[src/rtl/usb_ep_pkg.sv]
// Shared types and configuration helpers for the bulk IN endpoint.
// Holds the FSM state encoding, PID toggle values and parameter legality check.
package usb_ep_pkg;

  typedef enum logic [1:0] {
    ST_IDLE    = 2'd0,
    ST_SEND    = 2'd1,
    ST_WAIT_HS = 2'd2
  } ep_state_e;

  localparam logic DATA0 = 1'b0;
  localparam logic DATA1 = 1'b1;

  localparam int unsigned MPS_LEGAL [4] = '{8, 16, 32, 64};

  // FIFO must hold two full packets so the app can refill while one is in flight.
  function automatic bit depth_ok(input int unsigned depth, input int unsigned mps);
    bit mps_ok;
    mps_ok = 1'b0;
    for (int i = 0; i < 4; i++) begin
      if (MPS_LEGAL[i] == mps) mps_ok = 1'b1;
    end
    return mps_ok && (depth != 0) && ((depth & (depth - 1)) == 0) && (depth >= 2 * mps);
  endfunction

endpackage

[src/rtl/usb_ep_ram.sv]
// Simple dual-port byte RAM for the endpoint FIFO.
// Read address is registered, data comes out combinationally from the held address.
module usb_ep_ram
  import usb_ep_pkg::*;
#(
  parameter int DEPTH = 32,
  parameter int AW    = $clog2(DEPTH)
) (
  input  logic          i_clk,
  input  logic          i_rst,
  input  logic          i_wr_en,
  input  logic [AW-1:0] i_wr_addr,
  input  logic [7:0]    i_wr_data,
  input  logic [AW-1:0] i_rd_addr,
  output logic [7:0]    o_rd_data
);

  logic [7:0]    r_mem [DEPTH];
  logic [AW-1:0] r_rd_addr;

  always_ff @(posedge i_clk) begin
    if (i_wr_en) r_mem[i_wr_addr] <= i_wr_data;
  end

  always_ff @(posedge i_clk or posedge i_rst) begin
    if (i_rst) r_rd_addr <= '0;
    else       r_rd_addr <= i_rd_addr;
  end

  assign o_rd_data = r_mem[r_rd_addr];

endmodule

[src/rtl/usb_bulk_in_ep.sv]
// Bulk IN endpoint: byte FIFO with packetiser, ZLP insertion, DATA0/1 toggle and
// checkpointed retransmission on handshake timeout.
module usb_bulk_in_ep
  import usb_ep_pkg::*;
#(
  parameter int DEPTH           = 32,
  parameter int MAX_PACKET_SIZE = 8,
  parameter bit ZLP_EN          = 1'b1
) (
  input  logic                   clk,
  input  logic                   RSTB,
  input  logic                   clear,
  input  logic [7:0]             app_data,
  input  logic                   app_valid,
  output logic                   app_ready,
  input  logic                   in_req,
  output logic                   in_nak,
  output logic [7:0]             in_data,
  output logic                   in_valid,
  input  logic                   in_ready,
  output logic                   in_last,
  output logic                   in_zlp,
  output logic                   in_toggle,
  input  logic                   in_ack,
  input  logic                   in_timeout,
  output logic [$clog2(DEPTH):0] level
);

  localparam int AW = $clog2(DEPTH);
  localparam int PW = AW + 1;
  localparam logic [PW-1:0] MPS  = PW'(MAX_PACKET_SIZE);
  localparam logic [PW-1:0] FULL = PW'(DEPTH);

  if (!depth_ok(DEPTH, MAX_PACKET_SIZE)) begin : g_bad_cfg
    $error("usb_bulk_in_ep: illegal DEPTH / MAX_PACKET_SIZE combination");
  end

  ep_state_e     r_state, w_state_nxt;
  logic [PW-1:0] r_wr_ptr, r_rd_ptr, r_ckpt_ptr;
  logic [PW-1:0] w_wr_nxt, w_rd_nxt, w_ckpt_nxt;
  logic [PW-1:0] r_pkt_len, r_cnt, w_pkt_len_nxt, w_cnt_nxt;
  logic          r_toggle, w_toggle_nxt;
  logic          r_zlp_pending, w_zlp_nxt;
  logic          r_nak, w_nak_nxt;
  logic [PW-1:0] w_avail;
  logic          w_wr_en, w_last_beat, w_is_zlp;
  logic [7:0]    w_rd_data;

  assign level     = r_wr_ptr - r_ckpt_ptr;
  assign w_avail   = r_wr_ptr - r_rd_ptr;
  assign app_ready = (level != FULL);
  assign w_wr_en   = app_valid && app_ready && !clear;
  assign in_nak    = r_nak;
  assign in_toggle = r_toggle;
  assign in_data   = w_rd_data;

  assign w_is_zlp    = (r_pkt_len == '0);
  assign w_last_beat = w_is_zlp || (r_cnt == r_pkt_len - PW'(1));

  always_comb begin
    w_state_nxt   = r_state;
    w_wr_nxt      = r_wr_ptr + PW'(w_wr_en);
    w_rd_nxt      = r_rd_ptr;
    w_ckpt_nxt    = r_ckpt_ptr;
    w_pkt_len_nxt = r_pkt_len;
    w_cnt_nxt     = r_cnt;
    w_toggle_nxt  = r_toggle;
    w_zlp_nxt     = r_zlp_pending && !w_wr_en;  // fresh data supersedes a pending ZLP
    w_nak_nxt     = 1'b0;
    in_valid      = 1'b0;
    in_last       = 1'b0;
    in_zlp        = 1'b0;

    case (r_state)
      ST_IDLE: begin
        if (in_req) begin
          if (w_avail != '0) begin
            w_pkt_len_nxt = (w_avail > MPS) ? MPS : w_avail;
            w_cnt_nxt     = '0;
            w_state_nxt   = ST_SEND;
          end else if (r_zlp_pending) begin
            w_pkt_len_nxt = '0;
            w_cnt_nxt     = '0;
            w_state_nxt   = ST_SEND;
          end else begin
            w_nak_nxt = 1'b1;
          end
        end
      end
      ST_SEND: begin
        in_valid = 1'b1;
        in_zlp   = w_is_zlp;
        in_last  = w_last_beat;
        if (in_ready) begin
          if (!w_is_zlp) begin
            w_rd_nxt  = r_rd_ptr + PW'(1);
            w_cnt_nxt = r_cnt + PW'(1);
          end
          if (w_last_beat) w_state_nxt = ST_WAIT_HS;
        end
      end
      ST_WAIT_HS: begin
        if (in_ack) begin
          w_ckpt_nxt   = r_rd_ptr;
          w_toggle_nxt = (r_toggle == DATA0) ? DATA1 : DATA0;
          w_zlp_nxt    = ZLP_EN && (r_pkt_len == MPS) && (w_avail == '0) && !w_wr_en;
          w_state_nxt  = ST_IDLE;
        end else if (in_timeout) begin
          w_rd_nxt    = r_ckpt_ptr;
          w_state_nxt = ST_IDLE;
        end
      end
      default: w_state_nxt = ST_IDLE;
    endcase

    if (clear) begin
      w_state_nxt   = ST_IDLE;
      w_wr_nxt      = '0;
      w_rd_nxt      = '0;
      w_ckpt_nxt    = '0;
      w_pkt_len_nxt = '0;
      w_cnt_nxt     = '0;
      w_toggle_nxt  = DATA0;
      w_zlp_nxt     = 1'b0;
      w_nak_nxt     = 1'b0;
    end
  end

  always_ff @(posedge clk or posedge RSTB) begin
    if (RSTB) begin
      r_state       <= ST_IDLE;
      r_wr_ptr      <= '0;
      r_rd_ptr      <= '0;
      r_ckpt_ptr    <= '0;
      r_pkt_len     <= '0;
      r_cnt         <= '0;
      r_toggle      <= DATA0;
      r_zlp_pending <= 1'b0;
      r_nak         <= 1'b0;
    end else begin
      r_state       <= w_state_nxt;
      r_wr_ptr      <= w_wr_nxt;
      r_rd_ptr      <= w_rd_nxt;
      r_ckpt_ptr    <= w_ckpt_nxt;
      r_pkt_len     <= w_pkt_len_nxt;
      r_cnt         <= w_cnt_nxt;
      r_toggle      <= w_toggle_nxt;
      r_zlp_pending <= w_zlp_nxt;
      r_nak         <= w_nak_nxt;
    end
  end

  // Feeding the next read pointer keeps in_data aligned with rd_ptr every cycle.
  usb_ep_ram #(
    .DEPTH (DEPTH),
    .AW    (AW)
  ) u_ram (
    .i_clk     (clk),
    .i_rst     (RSTB),
    .i_wr_en   (w_wr_en),
    .i_wr_addr (r_wr_ptr[AW-1:0]),
    .i_wr_data (app_data),
    .i_rd_addr (w_rd_nxt[AW-1:0]),
    .o_rd_data (w_rd_data)
  );

endmodule

[config.mk]
export PLATFORM = asap7
export DESIGN_NAME = usb_bulk_in_ep
export DESIGN_NICKNAME = d
export VERILOG_FILES = /design/src/rtl/usb_ep_pkg.sv /design/src/rtl/usb_ep_ram.sv /design/src/rtl/usb_bulk_in_ep.sv
export SDC_FILE = /design/constraint.sdc
export NUM_CORES = 1
export LEC_CHECK = 0
export BUFFER_PORTS_ARGS = -buffer_cell BUFx4_ASAP7_75t_R
export CORE_MARGIN = 1
export CORE_UTILIZATION = 50
export CORNER = BC
export DETAILED_ROUTE_END_ITERATION = 7
export PLACE_DENSITY = 0.66
export SYNTH_ARGS = -nofsm -noshare
export SYNTH_HDL_FRONTEND = slang
export SYNTH_SLANG_ARGS = --single-unit
[constraint.sdc]
# times in ps, capacitances in fF
create_clock -name clk -period 730 [get_ports clk]
set_clock_uncertainty 5 [all_clocks]
set_input_delay 146 -clock clk [delete_from_list [all_inputs] [get_ports clk]]
set_output_delay 146 -clock clk [all_outputs]
set_load 5 [all_outputs]
* Word level (Yosys, flattened, before mapping) *
Memory sizes are Yosys's and may differ from the RTL's.
Index checks and enable logic that the tools add are counted.

cells by class
  reduce and logical (&&, ||, !) cells = 24
  add/subtract/negate cells = 6
  mux-type cells = 48
  $lt $le $gt $ge = 1
  equality and inequality tests = 13

operators with widths
  operator                                                                count
  6-bit two-way mux                                                       20
  6-bit case mux with 2 select lines                                      2
  3-bit != test (second input constant)                                   6
  1-bit two-way mux                                                       17
  2-bit two-way mux                                                       8
  5-bit AND reduction                                                     3
  6-bit by 1-bit adder with 6-bit output (second input constant)          2
  6-bit logical NOT                                                       2
  6-bit subtractor                                                        2
  3-bit nonzero test                                                      3
  4-bit != test (second input constant)                                   2
  2-bit nonzero test                                                      4
  6-bit by 1-bit adder with 6-bit output                                  1
  6-bit by 4-bit equality test with 1-bit output (second input constant)  1
  6-bit equality test                                                     1
  6-bit by 4-bit > comparator with 1-bit output (second input constant)   1
  6-bit != test (second input constant)                                   1
  2-bit case mux with 3 select lines                                      1
  6-bit nonzero test                                                      1
  6-bit by 1-bit subtractor with 6-bit output (second input constant)     1
  1-bit logical AND                                                       5
  3-bit AND reduction                                                     1
  2-bit by 1-bit equality test with 1-bit output (second input constant)  1
  2-bit equality test (second input constant)                             1
  4 further kinds                                                         5

storage, ports and cells
  memories kept = 1
  input port bits = 16
  memory bits (writable) = 256
  output and inout port bits = 20
  flip-flop bits (word level) = 35

memory list
  memory       words  bits a word  rd ports  clocked after memory_dff  wr ports  RTL line          source
  u_ram.r_mem  32     8            1         0                         1         usb_ep_ram.sv:18  logic [7:0] r_mem [DEPTH];

* Depth between registers and ports, before layout *
Gate-level depths: netlist (run 1).

  depth after elaboration = 9
  mapped depth = 17

* Hierarchy *
A second synthesis (run 1) with hierarchy kept.

unflattened totals
  cells, all modules = 1,730
  area total of the unflattened synthesis = 219.006 um^2

by module, submodules not included
  module          cells each  area an instance (um^2)  seq. area each (um^2)  times used
  usb_ep_ram      1,399       175.587                  76.545                 1
  usb_bulk_in_ep  331         43.419                   12.510                 1

* Worst setup path after synthesis (run 1) *
Ideal clock, no wire load.

  kind = reg-to-output
  start point = reg r_wr_ptr[1]
  end point = out app_ready
  cell stages (with the launch flop) = 13
  path slack = 284.6 ps
  arrival = 294.4 ps
  data required time = 579.0 ps
  path through = DFFASRHQNx1 -> BUFx4f -> INVx2 -> FAx1 -> XNOR2x2 -> XNOR2x2 -> AND3x1 -> OAI21x1 -> OR4x2 -> NAND2x2 -> INVx4 -> BUFx12f -> BUFx6f

on the way
  word-level cells in the longest chain between the ends = 2

RTL lines
  element                 RTL line               source
  start, declared         usb_bulk_in_ep.sv:39   logic [PW-1:0] r_wr_ptr, r_rd_ptr, r_ckpt_ptr;
  start signal, assigned  usb_bulk_in_ep.sv:142  r_wr_ptr <= w_wr_nxt;
  6-bit subtractor        usb_bulk_in_ep.sv:49   assign level = r_wr_ptr - r_ckpt_ptr;
  6-bit != test           usb_bulk_in_ep.sv:51   assign app_ready = (level != FULL);
  end, declared           usb_bulk_in_ep.sv:15   output logic app_ready,

Every way passes these cells.

==> results.py, run 1 <==
metrics = {
    "outcome": {
        "status": "finished, violations left",
        "violations": "slew limit",
    },
    "detailed_routing": {
        "vias": 16444,
        "routed_wl_mm": 5.24,
        "m4WireLength_um": 530,
        "drt-initial-drc-count": 399,
        "ant_nets": 0,
        "wire_per_inst_um": 2.64,
        "dr.pass1.iters": 4,
        "drt-m2-wl_mm": 2.14,
        "post_drt_via_cell_ratio": 8.28,
        "route.m3.wl_mm": 2.50,
        "remaining_drc_errors": 0,
    },
    "placed_design": {
        "dp_hpwl_mm": 3.13,
        "io_buffers": 35,
        "placed_cells": 1960,
        "place_area_sq_um": 225,
        "gp_congestion": 0.569,
    },
    "worst_setup_path": {
        "crit_fanout": 111,
        "worstPathCellList": "BUFx6f -> OA211x2 -> AO21x1 -> AO21x1 -> OA211x2 -> OR2x2 -> BUFx4",
        "crit_slowest_cell": "OA211x2",
        "end_kind": "output port",
        "arrival_ps": 491,
        "worstPathRequired_ps": 579,
        "crit_path_max_incr_delay_ps": 82,
        "worst_setup_path_start_kind": "flip-flop",
        "setup.worst_path.class": "flip-flop to output port",
    },
    "die": {
        "fp.coreArea_sq_um": 449,
        "die_area_sq_um": 547,
        "initial_core_util": 0.509,
        "fp-row-count": 78,
        "die_x_um": 23.4,
        "pin_count": 36,
        "dieHeight_um": 23.4,
    },
    "synthesis": {
        "syn_area_per_cell_sq_um": 0.121,
        "syn-instance-count": 1894,
        "yosysWarnings": 1,
        "synth_top_area_share": 0.326,
        "synth_common_cells": "AO21x1 (285), INVx1 (257), DFFHQNx1 (256)",
        "ys.flop_type": "DFFHQNx1",
        "synthArstFlopShare": 0.114,
        "ys_types": 44,
        "ys_seq_area_frac": 0.381,
        "synth.cell_area_sq_um": 229,
        "synth_most_common_cell": "AO21x1",
        "ys_ff_latch": 289,
        "ys_top_cells_by_area": "DFFHQNx1 (33%), AO21x1 (11%), NAND2x1 (5.9%)",
        "synth_top_cell_by_area": "DFFHQNx1",
    },
    "clocking": {
        "cts.sinks": 289,
        "clk_path_buf_depth": 3,
        "clkTransAtPathRegs_ps": 14,
        "cts_resized": 0,
        "cts_tree": "built",
        "hold_buffers": 0,
        "clk_latency_ps": 66,
        "htreeDepth": 1,
        "cts_buffers": 17,
        "cts_setup_buffers": 0,
        "cts_root_buffer": "BUFx8",
    },
    "global_routing": {
        "gr-total-overflow": 0,
        "track_usage": 0.110,
        "grt_start_max_net_pins": 112,
        "grt_pass1_wl_mm": 7.88,
        "grt_pass1_vias": 14122,
    },
    "finish": {
        "layout.nets": 1843,
        "stdcell_count": 1987,
        "area_delta_synth_final_pct": 1.36,
        "post_route_cells_drive_above_1_share": 0.225,
        "ff_latch_area_sq_um": 87.2,
        "diodes": 0,
        "fillers": 2382,
        "multiInputGateArea_sq_um": 116,
        "fin_area_sq_um": 232,
    },
    "timing": {
        "slew_viol_final": 69,
        "maxSlewHeadroom": -0.380,
        "finalCriticalPeriod_ps": 642,
        "hold_viol": 0,
        "timing.final.crit_share": 0.880,
        "setup_tns_ps": 0,
        "setup_viol": 0,
        "tightest_slew_ps": 442,
        "rsz0062_at_grt": "false",
        "timing.fmax_mhz": 1560,
    },
    "hold_path": {
        "hold_class": "flip-flop to flip-flop",
    },
    "pwr": {
        "p_leak_nw": 152,
        "p_sw_frac": 0.362,
        "pwr-share-comb": 0.473,
        "internal_power_mw": 1.42,
        "power_density_mw_per_mm2": 9580,
        "p_seq_frac": 0.321,
        "peakVddDrop_v": 0.00518,
        "p_clk_frac": 0.206,
        "p_sw_mw": 0.802,
    },
    "run": {
        "maxCapViolations": 0,
    },
}
-- power by group through the flow --
stage          sequential [mW]  combinational [mW]  clock [mW]
2_1_floorplan            0.716               0.917           0
3_3_place_gp             0.731                1.02           0
3_5_place_dp             0.733                1.02           0
4_1_cts                  0.714                1.02       0.459
5_1_grt                  0.715                1.07       0.476
6_report                 0.713                1.05       0.457
-- flip-flops by register name, indices dropped and copies added (netlist names) --
| name | count |
|---|---|
| in_nak | 1 |
| in_toggle | 1 |
| r_ckpt_ptr | 6 |
| r_cnt | 6 |
| r_pkt_len | 4 |
| r_rd_ptr | 6 |
| r_state | 2 |
| r_wr_ptr | 6 |
| r_zlp_pending | 1 |
| u_ram.r_mem | 256 |
-- area by class of cell --
cell class / instances / area share
multi-input cells: 1173 / 0.499
flip-flops and latches: 289 / 0.376
inverters: 262 / 0.0500
clock buffers: 25 / 0.0275
repair buffers: 47 / 0.0209
well taps: 156 / 0.0196
tie cells: 33 / 0.00623
clock inverters: 2 / 0.000629
-- layout by cell type (no fill, tap or decap), types with 5 or more instances in the layout --
cell type / instances
NAND2x1: 155
OAI22x1: 11
OR2x2: 13
TIEHIx1: 33
BUFx8: 5
INVx1: 255
AND3x1: 139
AND2x2: 56
AO221x1: 20
AO21x1: 285
NOR2x1: 27
OA211x2: 79
AND4x1: 106
DFFASRHQNx1: 33
XNOR2x2: 17
AO21x2: 51
AOI21x1: 34
OA21x2: 90
INVx2: 6
OR4x1: 6
BUFx3: 8
OR3x1: 34
DFFHQNx1: 256
BUFx4: 35
BUFx16f: 14
NAND2x2: 12
-- stage by stage --
stage | power (mW) | utilization | setup slack, ps | hold slack [ps]
after global placement | 1.75 | 0.501 | 211 | 37.4
after floorplan | 1.63 | - | 285 | 35.2
after detailed placement | 1.75 | 0.501 | 211 | 37.5
after CTS | 2.20 | 0.516 | 147 | 38.6
after global routing | 2.27 | 0.516 | 121 | 39.9
final | 2.22 | 0.516 | 87.9 | 38.5
-- cell families after synthesis --
kind of cell	after synthesis	share of synthesized area
other cells	1	0.000191
compound gates	583	0.258
buf+inv	431	0.113
flops	289	0.381
simple gates	560	0.227
xor+xnor	22	0.0155
fa+ha+maj	8	0.00587
-- final timing paths --
| kind | startpoint | endpoint | slack (ps) | cells after the start |
|---|---|---|---|---|
| worst max-delay path | r_rd_ptr[0]$_DFFE_PP0P_ | in_data[1] | 88 | 7 |
| worst min-delay path | r_cnt[5]$_DFFE_PP0P_ | r_cnt[5]$_DFFE_PP0P_ | 39 | 1 |
| worst max register to register | r_rd_ptr[1]$_DFFE_PP0P_ | r_cnt[1]$_DFFE_PP0P_ | 169 | 15 |
| worst min register to register | r_cnt[5]$_DFFE_PP0P_ | r_cnt[5]$_DFFE_PP0P_ | 39 | 1 |
| max in group asynchronous | RSTB | r_wr_ptr[3]$_DFF_PP0_ | 548 | 2 |
| min in group asynchronous | RSTB | r_cnt[4]$_DFFE_PP0P_ | 134 | 2 |
-- worst max-delay path, delay by kind of cell (launching register included) --
family,cells,cell delay (ps)
AOI/OAI and AO/OA,4,142
buffers and inverters,2,56
DFF,1,75
and+or+nand+nor,1,18
-- routing by layer --
layer / global-route usage / share of wire / vias up
M1: - / - / 6225
M2: 0.290 / 0.41 / 9113
M3: 0.216 / 0.48 / 1045
M4: 0.0196 / 0.10 / 61
M5: 0.0113 / 0.013 / 0
M6: 0 / 0 / 0
M7: 0 / 0 / -
Power figures use the tool's default switching activity.
==> run 2, diff against run 1 <==
==> constraint.sdc (replaced) <==
# times in ps, capacitances in fF
create_clock -name clk -period 730 [get_ports clk]
set_clock_uncertainty 5 [all_clocks]
set_input_delay 146 -clock clk [delete_from_list [all_inputs] [get_ports clk]]
set_output_delay 146 -clock clk [all_outputs]
set_load 2 [all_outputs]
==> run 2 against run 1 <==
  * Combinational power down 5%
  * Final cell count is 0.15% higher
  * First-iteration DRC count up 4.8%
  * Utilization increased by 0.091 points
  * Sequential power hardly changed
  * Largest power group unchanged
  * Highest routed layer is now M6
  * Setup slack better by 57 ps
  * Clock power down 2%
  * The flow now finishes without violations
  * Die area did not move
==> results.py, run 2 (synthesis results as in run 1) <==
metrics = {
    "worst_setup_path": {
        "crit_fanout": 85,
        "crit_slowest_cell": "DFFASRHQNx1",
        "worstPathRequired_ps": 579,
        "end_kind": "output port",
        "worstPathCellList": "BUFx6f -> BUFx16f -> AND2x2 -> AO21x1 -> NAND2x1 -> AO21x1 -> AO21x1 -> OA211x2 -> OR2x2 -> BUFx4",
        "regToRegSetupSlack_ps": 239,
        "reg2reg_to": "r_cnt[1]$_DFFE_PP0P_",
        "rr_startpoint": "r_rd_ptr[1]$_DFFE_PP0P_",
        "path_buf_inv": 3,
        "setup.worst_path.class": "flip-flop to output port",
        "arrival_ps": 435,
        "cp_common_cell": "AO21x1",
        "crit_path_max_incr_delay_ps": 54,
        "crit_family": "simple AND/OR/NAND/NOR gates",
        "worst_setup_path_start_kind": "flip-flop",
        "r2r.worst_path.cells": 14,
    },
    "finish": {
        "multiInputGateArea_sq_um": 116,
        "regMostFlops": "u_ram.r_mem",
        "fin_util": 0.517,
        "layout_commonest_cell": "AO21x1",
        "layout.nets": 1844,
        "fillers": 2414,
        "fin_area_sq_um": 232,
        "layout_common_cells": "AO21x1 (285), DFFHQNx1 (256), INVx1 (255)",
        "ff_latch_area_sq_um": 87.2,
        "diodes": 0,
        "stdcell_count": 1990,
        "largest_reg_flops": 256,
        "post_route_cells_drive_above_1_share": 0.226,
        "area_delta_synth_final_pct": 1.54,
    },
    "timing": {
        "setup_viol": 0,
        "setup_slack_ps": 144,
        "maxSlewHeadroom": 0.240,
        "timing.fmax_mhz": 1710,
        "slew_viol_final": 0,
        "tightest_slew_ps": 243,
        "finalCriticalPeriod_ps": 586,
        "setup_tns_ps": 0,
        "hold_ws_ps": 37.6,
        "hold_viol": 0,
        "timing.final.crit_share": 0.802,
        "rsz0062_at_grt": "false",
    },
    "die": {
        "fp-row-count": 78,
        "die_x_um": 23.4,
        "initial_core_util": 0.509,
        "fp.coreArea_sq_um": 449,
        "pin_count": 36,
        "dieHeight_um": 23.4,
        "die_area_sq_um": 547,
    },
    "placed_design": {
        "gp_congestion": 0.577,
        "dp_hpwl_mm": 3.17,
        "place_area_sq_um": 225,
        "io_buffers": 35,
        "placed_cells": 1960,
        "place_ws_ps": 225,
    },
    "global_routing": {
        "grt_start_max_net_pins": 119,
        "grt_pass1_vias": 14278,
        "track_usage": 0.113,
        "grt_pass1_wl_mm": 8.06,
        "gr-total-overflow": 0,
    },
    "pwr": {
        "finalPower_mw": 2.16,
        "power_density_mw_per_mm2": 9300,
        "p_leak_nw": 152,
        "peakVddDrop_v": 0.00900,
    },
    "outcome": {
        "status": "finished, final reports clean",
    },
    "clocking": {
        "cts_buffers": 17,
        "cts.sinks": 289,
        "cts_tree": "built",
        "htreeDepth": 1,
        "cts_resized": 0,
        "clk_path_buf_depth": 3,
        "cts_root_buffer": "BUFx8",
        "clkTransAtPathRegs_ps": 15,
        "clk_latency_ps": 69,
        "hold_buffers": 0,
        "cts_setup_buffers": 0,
    },
    "detailed_routing": {
        "dr.pass1.iters": 4,
        "post_drt_via_cell_ratio": 8.33,
        "remaining_drc_errors": 0,
        "wire_per_inst_um": 2.69,
        "vias": 16574,
        "drt-initial-drc-count": 418,
        "routed_wl_mm": 5.36,
        "ant_nets": 0,
    },
    "hold_path": {
        "hold_class": "flip-flop to flip-flop",
        "hold_depth": 1,
        "hold_path_startpoint": "r_cnt[5]$_DFFE_PP0P_",
        "whs_endpoint": "r_cnt[5]$_DFFE_PP0P_",
    },
    "run": {
        "maxCapViolations": 0,
    },
}
-- run 2: cell types whose count changed in the layout (fill, tap and decap cells not counted), sizes merged --
cell     delta
INV         +2
CKINVDC     +1
-- run 2: area by class of cell --
| class | count | area share |
|---|---|---|
| inverter | 262 | 0.0499 |
| tap | 156 | 0.0196 |
| clock inverter | 5 | 0.00339 |
| multi-input combinational | 1173 | 0.498 |
| clock buffer | 24 | 0.0251 |
| tie | 33 | 0.00622 |
| timing repair buffer | 48 | 0.0223 |
| sequential | 289 | 0.375 |
-- run 2: worst max path at each step --
stage                                 start    endpoint  cells past startpoint
floorplan             r_wr_ptr[1]$_DFF_PP0_   app_ready                     12
global placement    r_rd_ptr[1]$_DFFE_PP0P_  in_data[1]                      8
detailed placement  r_rd_ptr[1]$_DFFE_PP0P_  in_data[1]                      8
CTS                 r_rd_ptr[1]$_DFFE_PP0P_  in_data[1]                      8
global route        r_rd_ptr[1]$_DFFE_PP0P_  in_data[0]                      8
finish              r_rd_ptr[0]$_DFFE_PP0P_  in_data[1]                     10
-- run 2: report_power, final --
group,internal (mW),leakage (nW),total (mW),switching (mW)
clock,0.225,6.12,0.448,0.223
combinational,0.494,102,1.00,0.507
sequential,0.665,44.1,0.710,0.0455
-- run 2: per-layer routing --
layer	part of all wire	up-vias	GRT usage	wire length (um)
M4	0.10	61	0.0217	546
M3	0.48	1084	0.225	2570
M6	0.00056	0	0	3
M5	0.016	2	0.0130	84
M1	-	6227	-	-
M7	0	-	0	0
M2	0.40	9200	0.290	2160
==> run 3, diff against run 2 <==
--- a/config.mk
+++ b/config.mk
@@ -5,12 +5,13 @@
 export SDC_FILE = /design/constraint.sdc
 export NUM_CORES = 1
 export LEC_CHECK = 0
+export ABC_AREA = 1
 export BUFFER_PORTS_ARGS = -buffer_cell BUFx4_ASAP7_75t_R
 export CORE_MARGIN = 1
 export CORE_UTILIZATION = 50
 export CORNER = BC
 export DETAILED_ROUTE_END_ITERATION = 7
-export PLACE_DENSITY = 0.66
+export PLACE_DENSITY = 0.69
 export SYNTH_ARGS = -nofsm -noshare
 export SYNTH_HDL_FRONTEND = slang
 export SYNTH_SLANG_ARGS = --single-unit
==> constraint.sdc (replaced) <==
# times in ps, capacitances in fF
create_clock -name clk -period 481 [get_ports clk]
set_clock_uncertainty 5 [all_clocks]
set_input_delay 96.2 -clock clk [delete_from_list [all_inputs] [get_ports clk]]
set_output_delay 96.2 -clock clk [all_outputs]
set_load 2 [all_outputs]
==> run 3 against run 2 <==
  * Worst hold slack lost 8.1 ps
  * Die area up 12%
  * Critical path depth decreased by 2
  * Final cell count up 6.4%
  * Critical path type unchanged
  * Largest power group unchanged
  * Critical endpoint is now in_data[3]
==> results.py, run 3 <==
metrics = {
    "clocking": {
        "clkTransAtPathRegs_ps": 17,
        "clk_path_buf_depth": 3,
        "cts_resized": 0,
        "cts_tree": "built",
        "hold_buffers": 0,
        "htreeDepth": 1,
        "cts.sinks": 289,
        "clk_latency_ps": 66,
        "cts_buffers": 17,
        "cts_root_buffer": "BUFx8",
        "cts_setup_buffers": 0,
    },
    "detailed_routing": {
        "post_drt_via_cell_ratio": 8.11,
        "remaining_drc_errors": 0,
        "dr.pass1.iters": 4,
        "drt-initial-drc-count": 304,
        "route.m3.wl_mm": 2.82,
        "drt-m2-wl_mm": 2.21,
        "wire_per_inst_um": 2.64,
        "vias": 17168,
        "ant_nets": 0,
        "m4WireLength_um": 474,
        "routed_wl_mm": 5.59,
    },
    "finish": {
        "post_route_cells_drive_above_1_share": 0.123,
        "regMostFlops": "u_ram.r_mem",
        "layout_commonest_cell": "NAND2x1",
        "fillers": 2505,
        "layout_common_cells": "NAND2x1 (300), NAND3x1 (266), DFFHQNx1 (256)",
        "stdcell_count": 2117,
        "area_delta_synth_final_pct": 3.04,
        "fin_area_sq_um": 267,
        "layout.nets": 1961,
        "largest_reg_flops": 256,
        "diodes": 0,
    },
    "timing": {
        "tightest_slew_ps": 222,
        "rsz0062_at_grt": "false",
        "timing.fmax_mhz": 2190,
        "setup_tns_ps": 0,
        "hold_viol": 0,
        "setup_viol": 0,
        "setup_slack_ps": 24.6,
        "maxSlewHeadroom": 0.305,
        "slew_viol_final": 0,
        "timing.final.crit_share": 0.949,
        "finalCriticalPeriod_ps": 456,
    },
    "synthesis": {
        "synthArstFlopShare": 0.114,
        "ys_types": 39,
        "ys.flop_type": "DFFHQNx1",
        "yosys.area_share.adder": 0.00366,
        "ys_seq_area_frac": 0.337,
        "ys_top_cells_by_area": "DFFHQNx1 (29%), NAND3x1 (16%), NAND2x1 (10%)",
        "synth_common_cells": "NAND2x1 (300), NAND3x1 (266), DFFHQNx1 (256)",
        "ys_ff_latch": 289,
        "synth_compound_gate_area_share": 0.241,
        "synth_comb_area_leader": "simple AND/OR/NAND/NOR gates",
        "yosys.area_share.simple": 0.314,
        "yosysWarnings": 1,
        "synth.cell_area_sq_um": 259,
        "synth-xor-area-share": 0.0130,
        "synth_top_cell_by_area": "DFFHQNx1",
        "synth_top_area_share": 0.288,
        "syn_area_per_cell_sq_um": 0.129,
        "syn-instance-count": 2000,
        "synth_most_common_cell": "NAND2x1",
    },
    "placed_design": {
        "io_buffers": 35,
        "placed_cells": 2088,
        "place_ws_ps": 74.5,
        "place_area_sq_um": 259,
        "dp_hpwl_mm": 3.47,
        "gp_congestion": 0.569,
    },
    "global_routing": {
        "grt_start_max_net_pins": 69,
        "track_usage": 0.108,
        "grt_pass1_wl_mm": 8.50,
        "grt_pass1_vias": 15227,
        "gr-total-overflow": 0,
    },
    "worst_setup_path": {
        "setup.worst_path.class": "flip-flop to output port",
        "end_kind": "output port",
        "arrival_ps": 355,
        "worstPathRequired_ps": 380,
        "crit_fanout": 35,
        "worst_setup_path_start_kind": "flip-flop",
    },
    "pwr": {
        "p_leak_nw": 169,
        "finalPower_mw": 2.92,
        "power_density_mw_per_mm2": 11000,
        "peakVddDrop_v": 0.00363,
    },
    "hold_path": {
        "hold_class": "flip-flop to flip-flop",
    },
    "die": {
        "fp.coreArea_sq_um": 508,
        "fp-row-count": 83,
        "die_x_um": 24.8,
        "die_area_sq_um": 613,
        "initial_core_util": 0.509,
        "dieHeight_um": 24.8,
        "pin_count": 36,
    },
    "run": {
        "maxCapViolations": 0,
    },
    "outcome": {
        "status": "finished, final reports clean",
    },
}
==> run 3: cell count changes after synthesis, moves of 33 or more <==
cell | previous run | this run
NAND3x1 | 0 | 266
OAI21x1 | 4 | 218
NAND2x1 | 155 | 300
AND3x1 | 141 | 32
AND4x1 | 106 | 0
OA211x2 | 79 | 12
INVx1 | 257 | 196
AO21x1 | 285 | 229
AO21x2 | 51 | 0
OA21x2 | 90 | 45
OR3x1 | 34 | 1
==> run 3: path summary, 6_finish.rpt <==
check | start | endpoint | slack, ps | cells after the start
max in group asynchronous | RSTB | in_nak$_DFF_PP0_ | 349 | 2
worst max-delay path | r_rd_ptr[0]$_DFFE_PP0P_ | in_data[3] | 25 | 8
worst min register to register | u_ram.r_mem[11][3]$_DFFE_PP_ | u_ram.r_mem[11][3]$_DFFE_PP_ | 29 | 1
worst min-delay path | u_ram.r_mem[11][3]$_DFFE_PP_ | u_ram.r_mem[11][3]$_DFFE_PP_ | 29 | 1
worst max register to register | r_wr_ptr[1]$_DFF_PP0_ | u_ram.r_mem[2][1]$_DFFE_PP_ | 62 | 15
min in group asynchronous | RSTB | r_wr_ptr[0]$_DFF_PP0_ | 81 | 2
==> run 3: metal layers <==
| layer | up-vias | global-route usage | share of wire |
|---|---|---|---|
| M4 | 77 | 0.0144 | 0.085 |
| M1 | 6471 | - | - |
| M5 | 0 | 0.0130 | 0.014 |
| M3 | 859 | 0.228 | 0.51 |
| M2 | 9761 | 0.268 | 0.40 |
| M7 | - | 0 | 0 |
| M6 | 0 | 0 | 0 |
==> run 3: area by class of cell <==
type | count | area, sq um | area share
flip-flops and latches | 289 | 87.2 | 0.327
inverters | 201 | 8.97 | 0.0336
multi-input cells | 1320 | 148 | 0.556
repair buffers | 79 | 8.65 | 0.0324
clock inverters | 3 | 0.248 | 0.000929
clock buffers | 26 | 7.17 | 0.0269
tie cells | 33 | 1.44 | 0.00541
well taps | 166 | 4.84 | 0.0181
==> run 3: kinds of logic (layout without fill, tap and decap cells) <==
| kind of cell | count (synthesis) | in the layout |
|---|---|---|
| XOR/XNOR | 21 | 21 |
| other | 1 | 33 |
| buffers and inverters | 390 | 309 |
| AO/OA/AOI/OAI | 589 | 589 |
| adder cells (fa/ha/maj) | 5 | 5 |
| flip-flops | 289 | 289 |
| AND/OR/NAND/NOR | 705 | 705 |
==> run 3: worst max-delay path, cell delays in order, from the launching register on <==
cell         delay (ps)
DFFASRHQNx1          63
INVx3                40
BUFx6f               39
AO21x1               23
AO21x1               17
AND2x2               17
OA211x2              24
OAI22x1              13
BUFx4                23
==> run 3: where the power goes <==
| group | internal [mW] | switching, mW |
|---|---|---|
| sequential | 0.936 | 0.0358 |
| clock | 0.424 | 0.338 |
| combinational | 0.523 | 0.668 |
| total | 1.88 | 1.04 |
==> run 3: stage by stage <==
stage          utilization  hold slack (ps)
2_1_floorplan            -             28.4
3_3_place_gp         0.510             29.0
3_5_place_dp         0.510             29.4
4_1_cts              0.525             29.7
5_1_grt              0.525             30.1
6_report             0.525             29.4
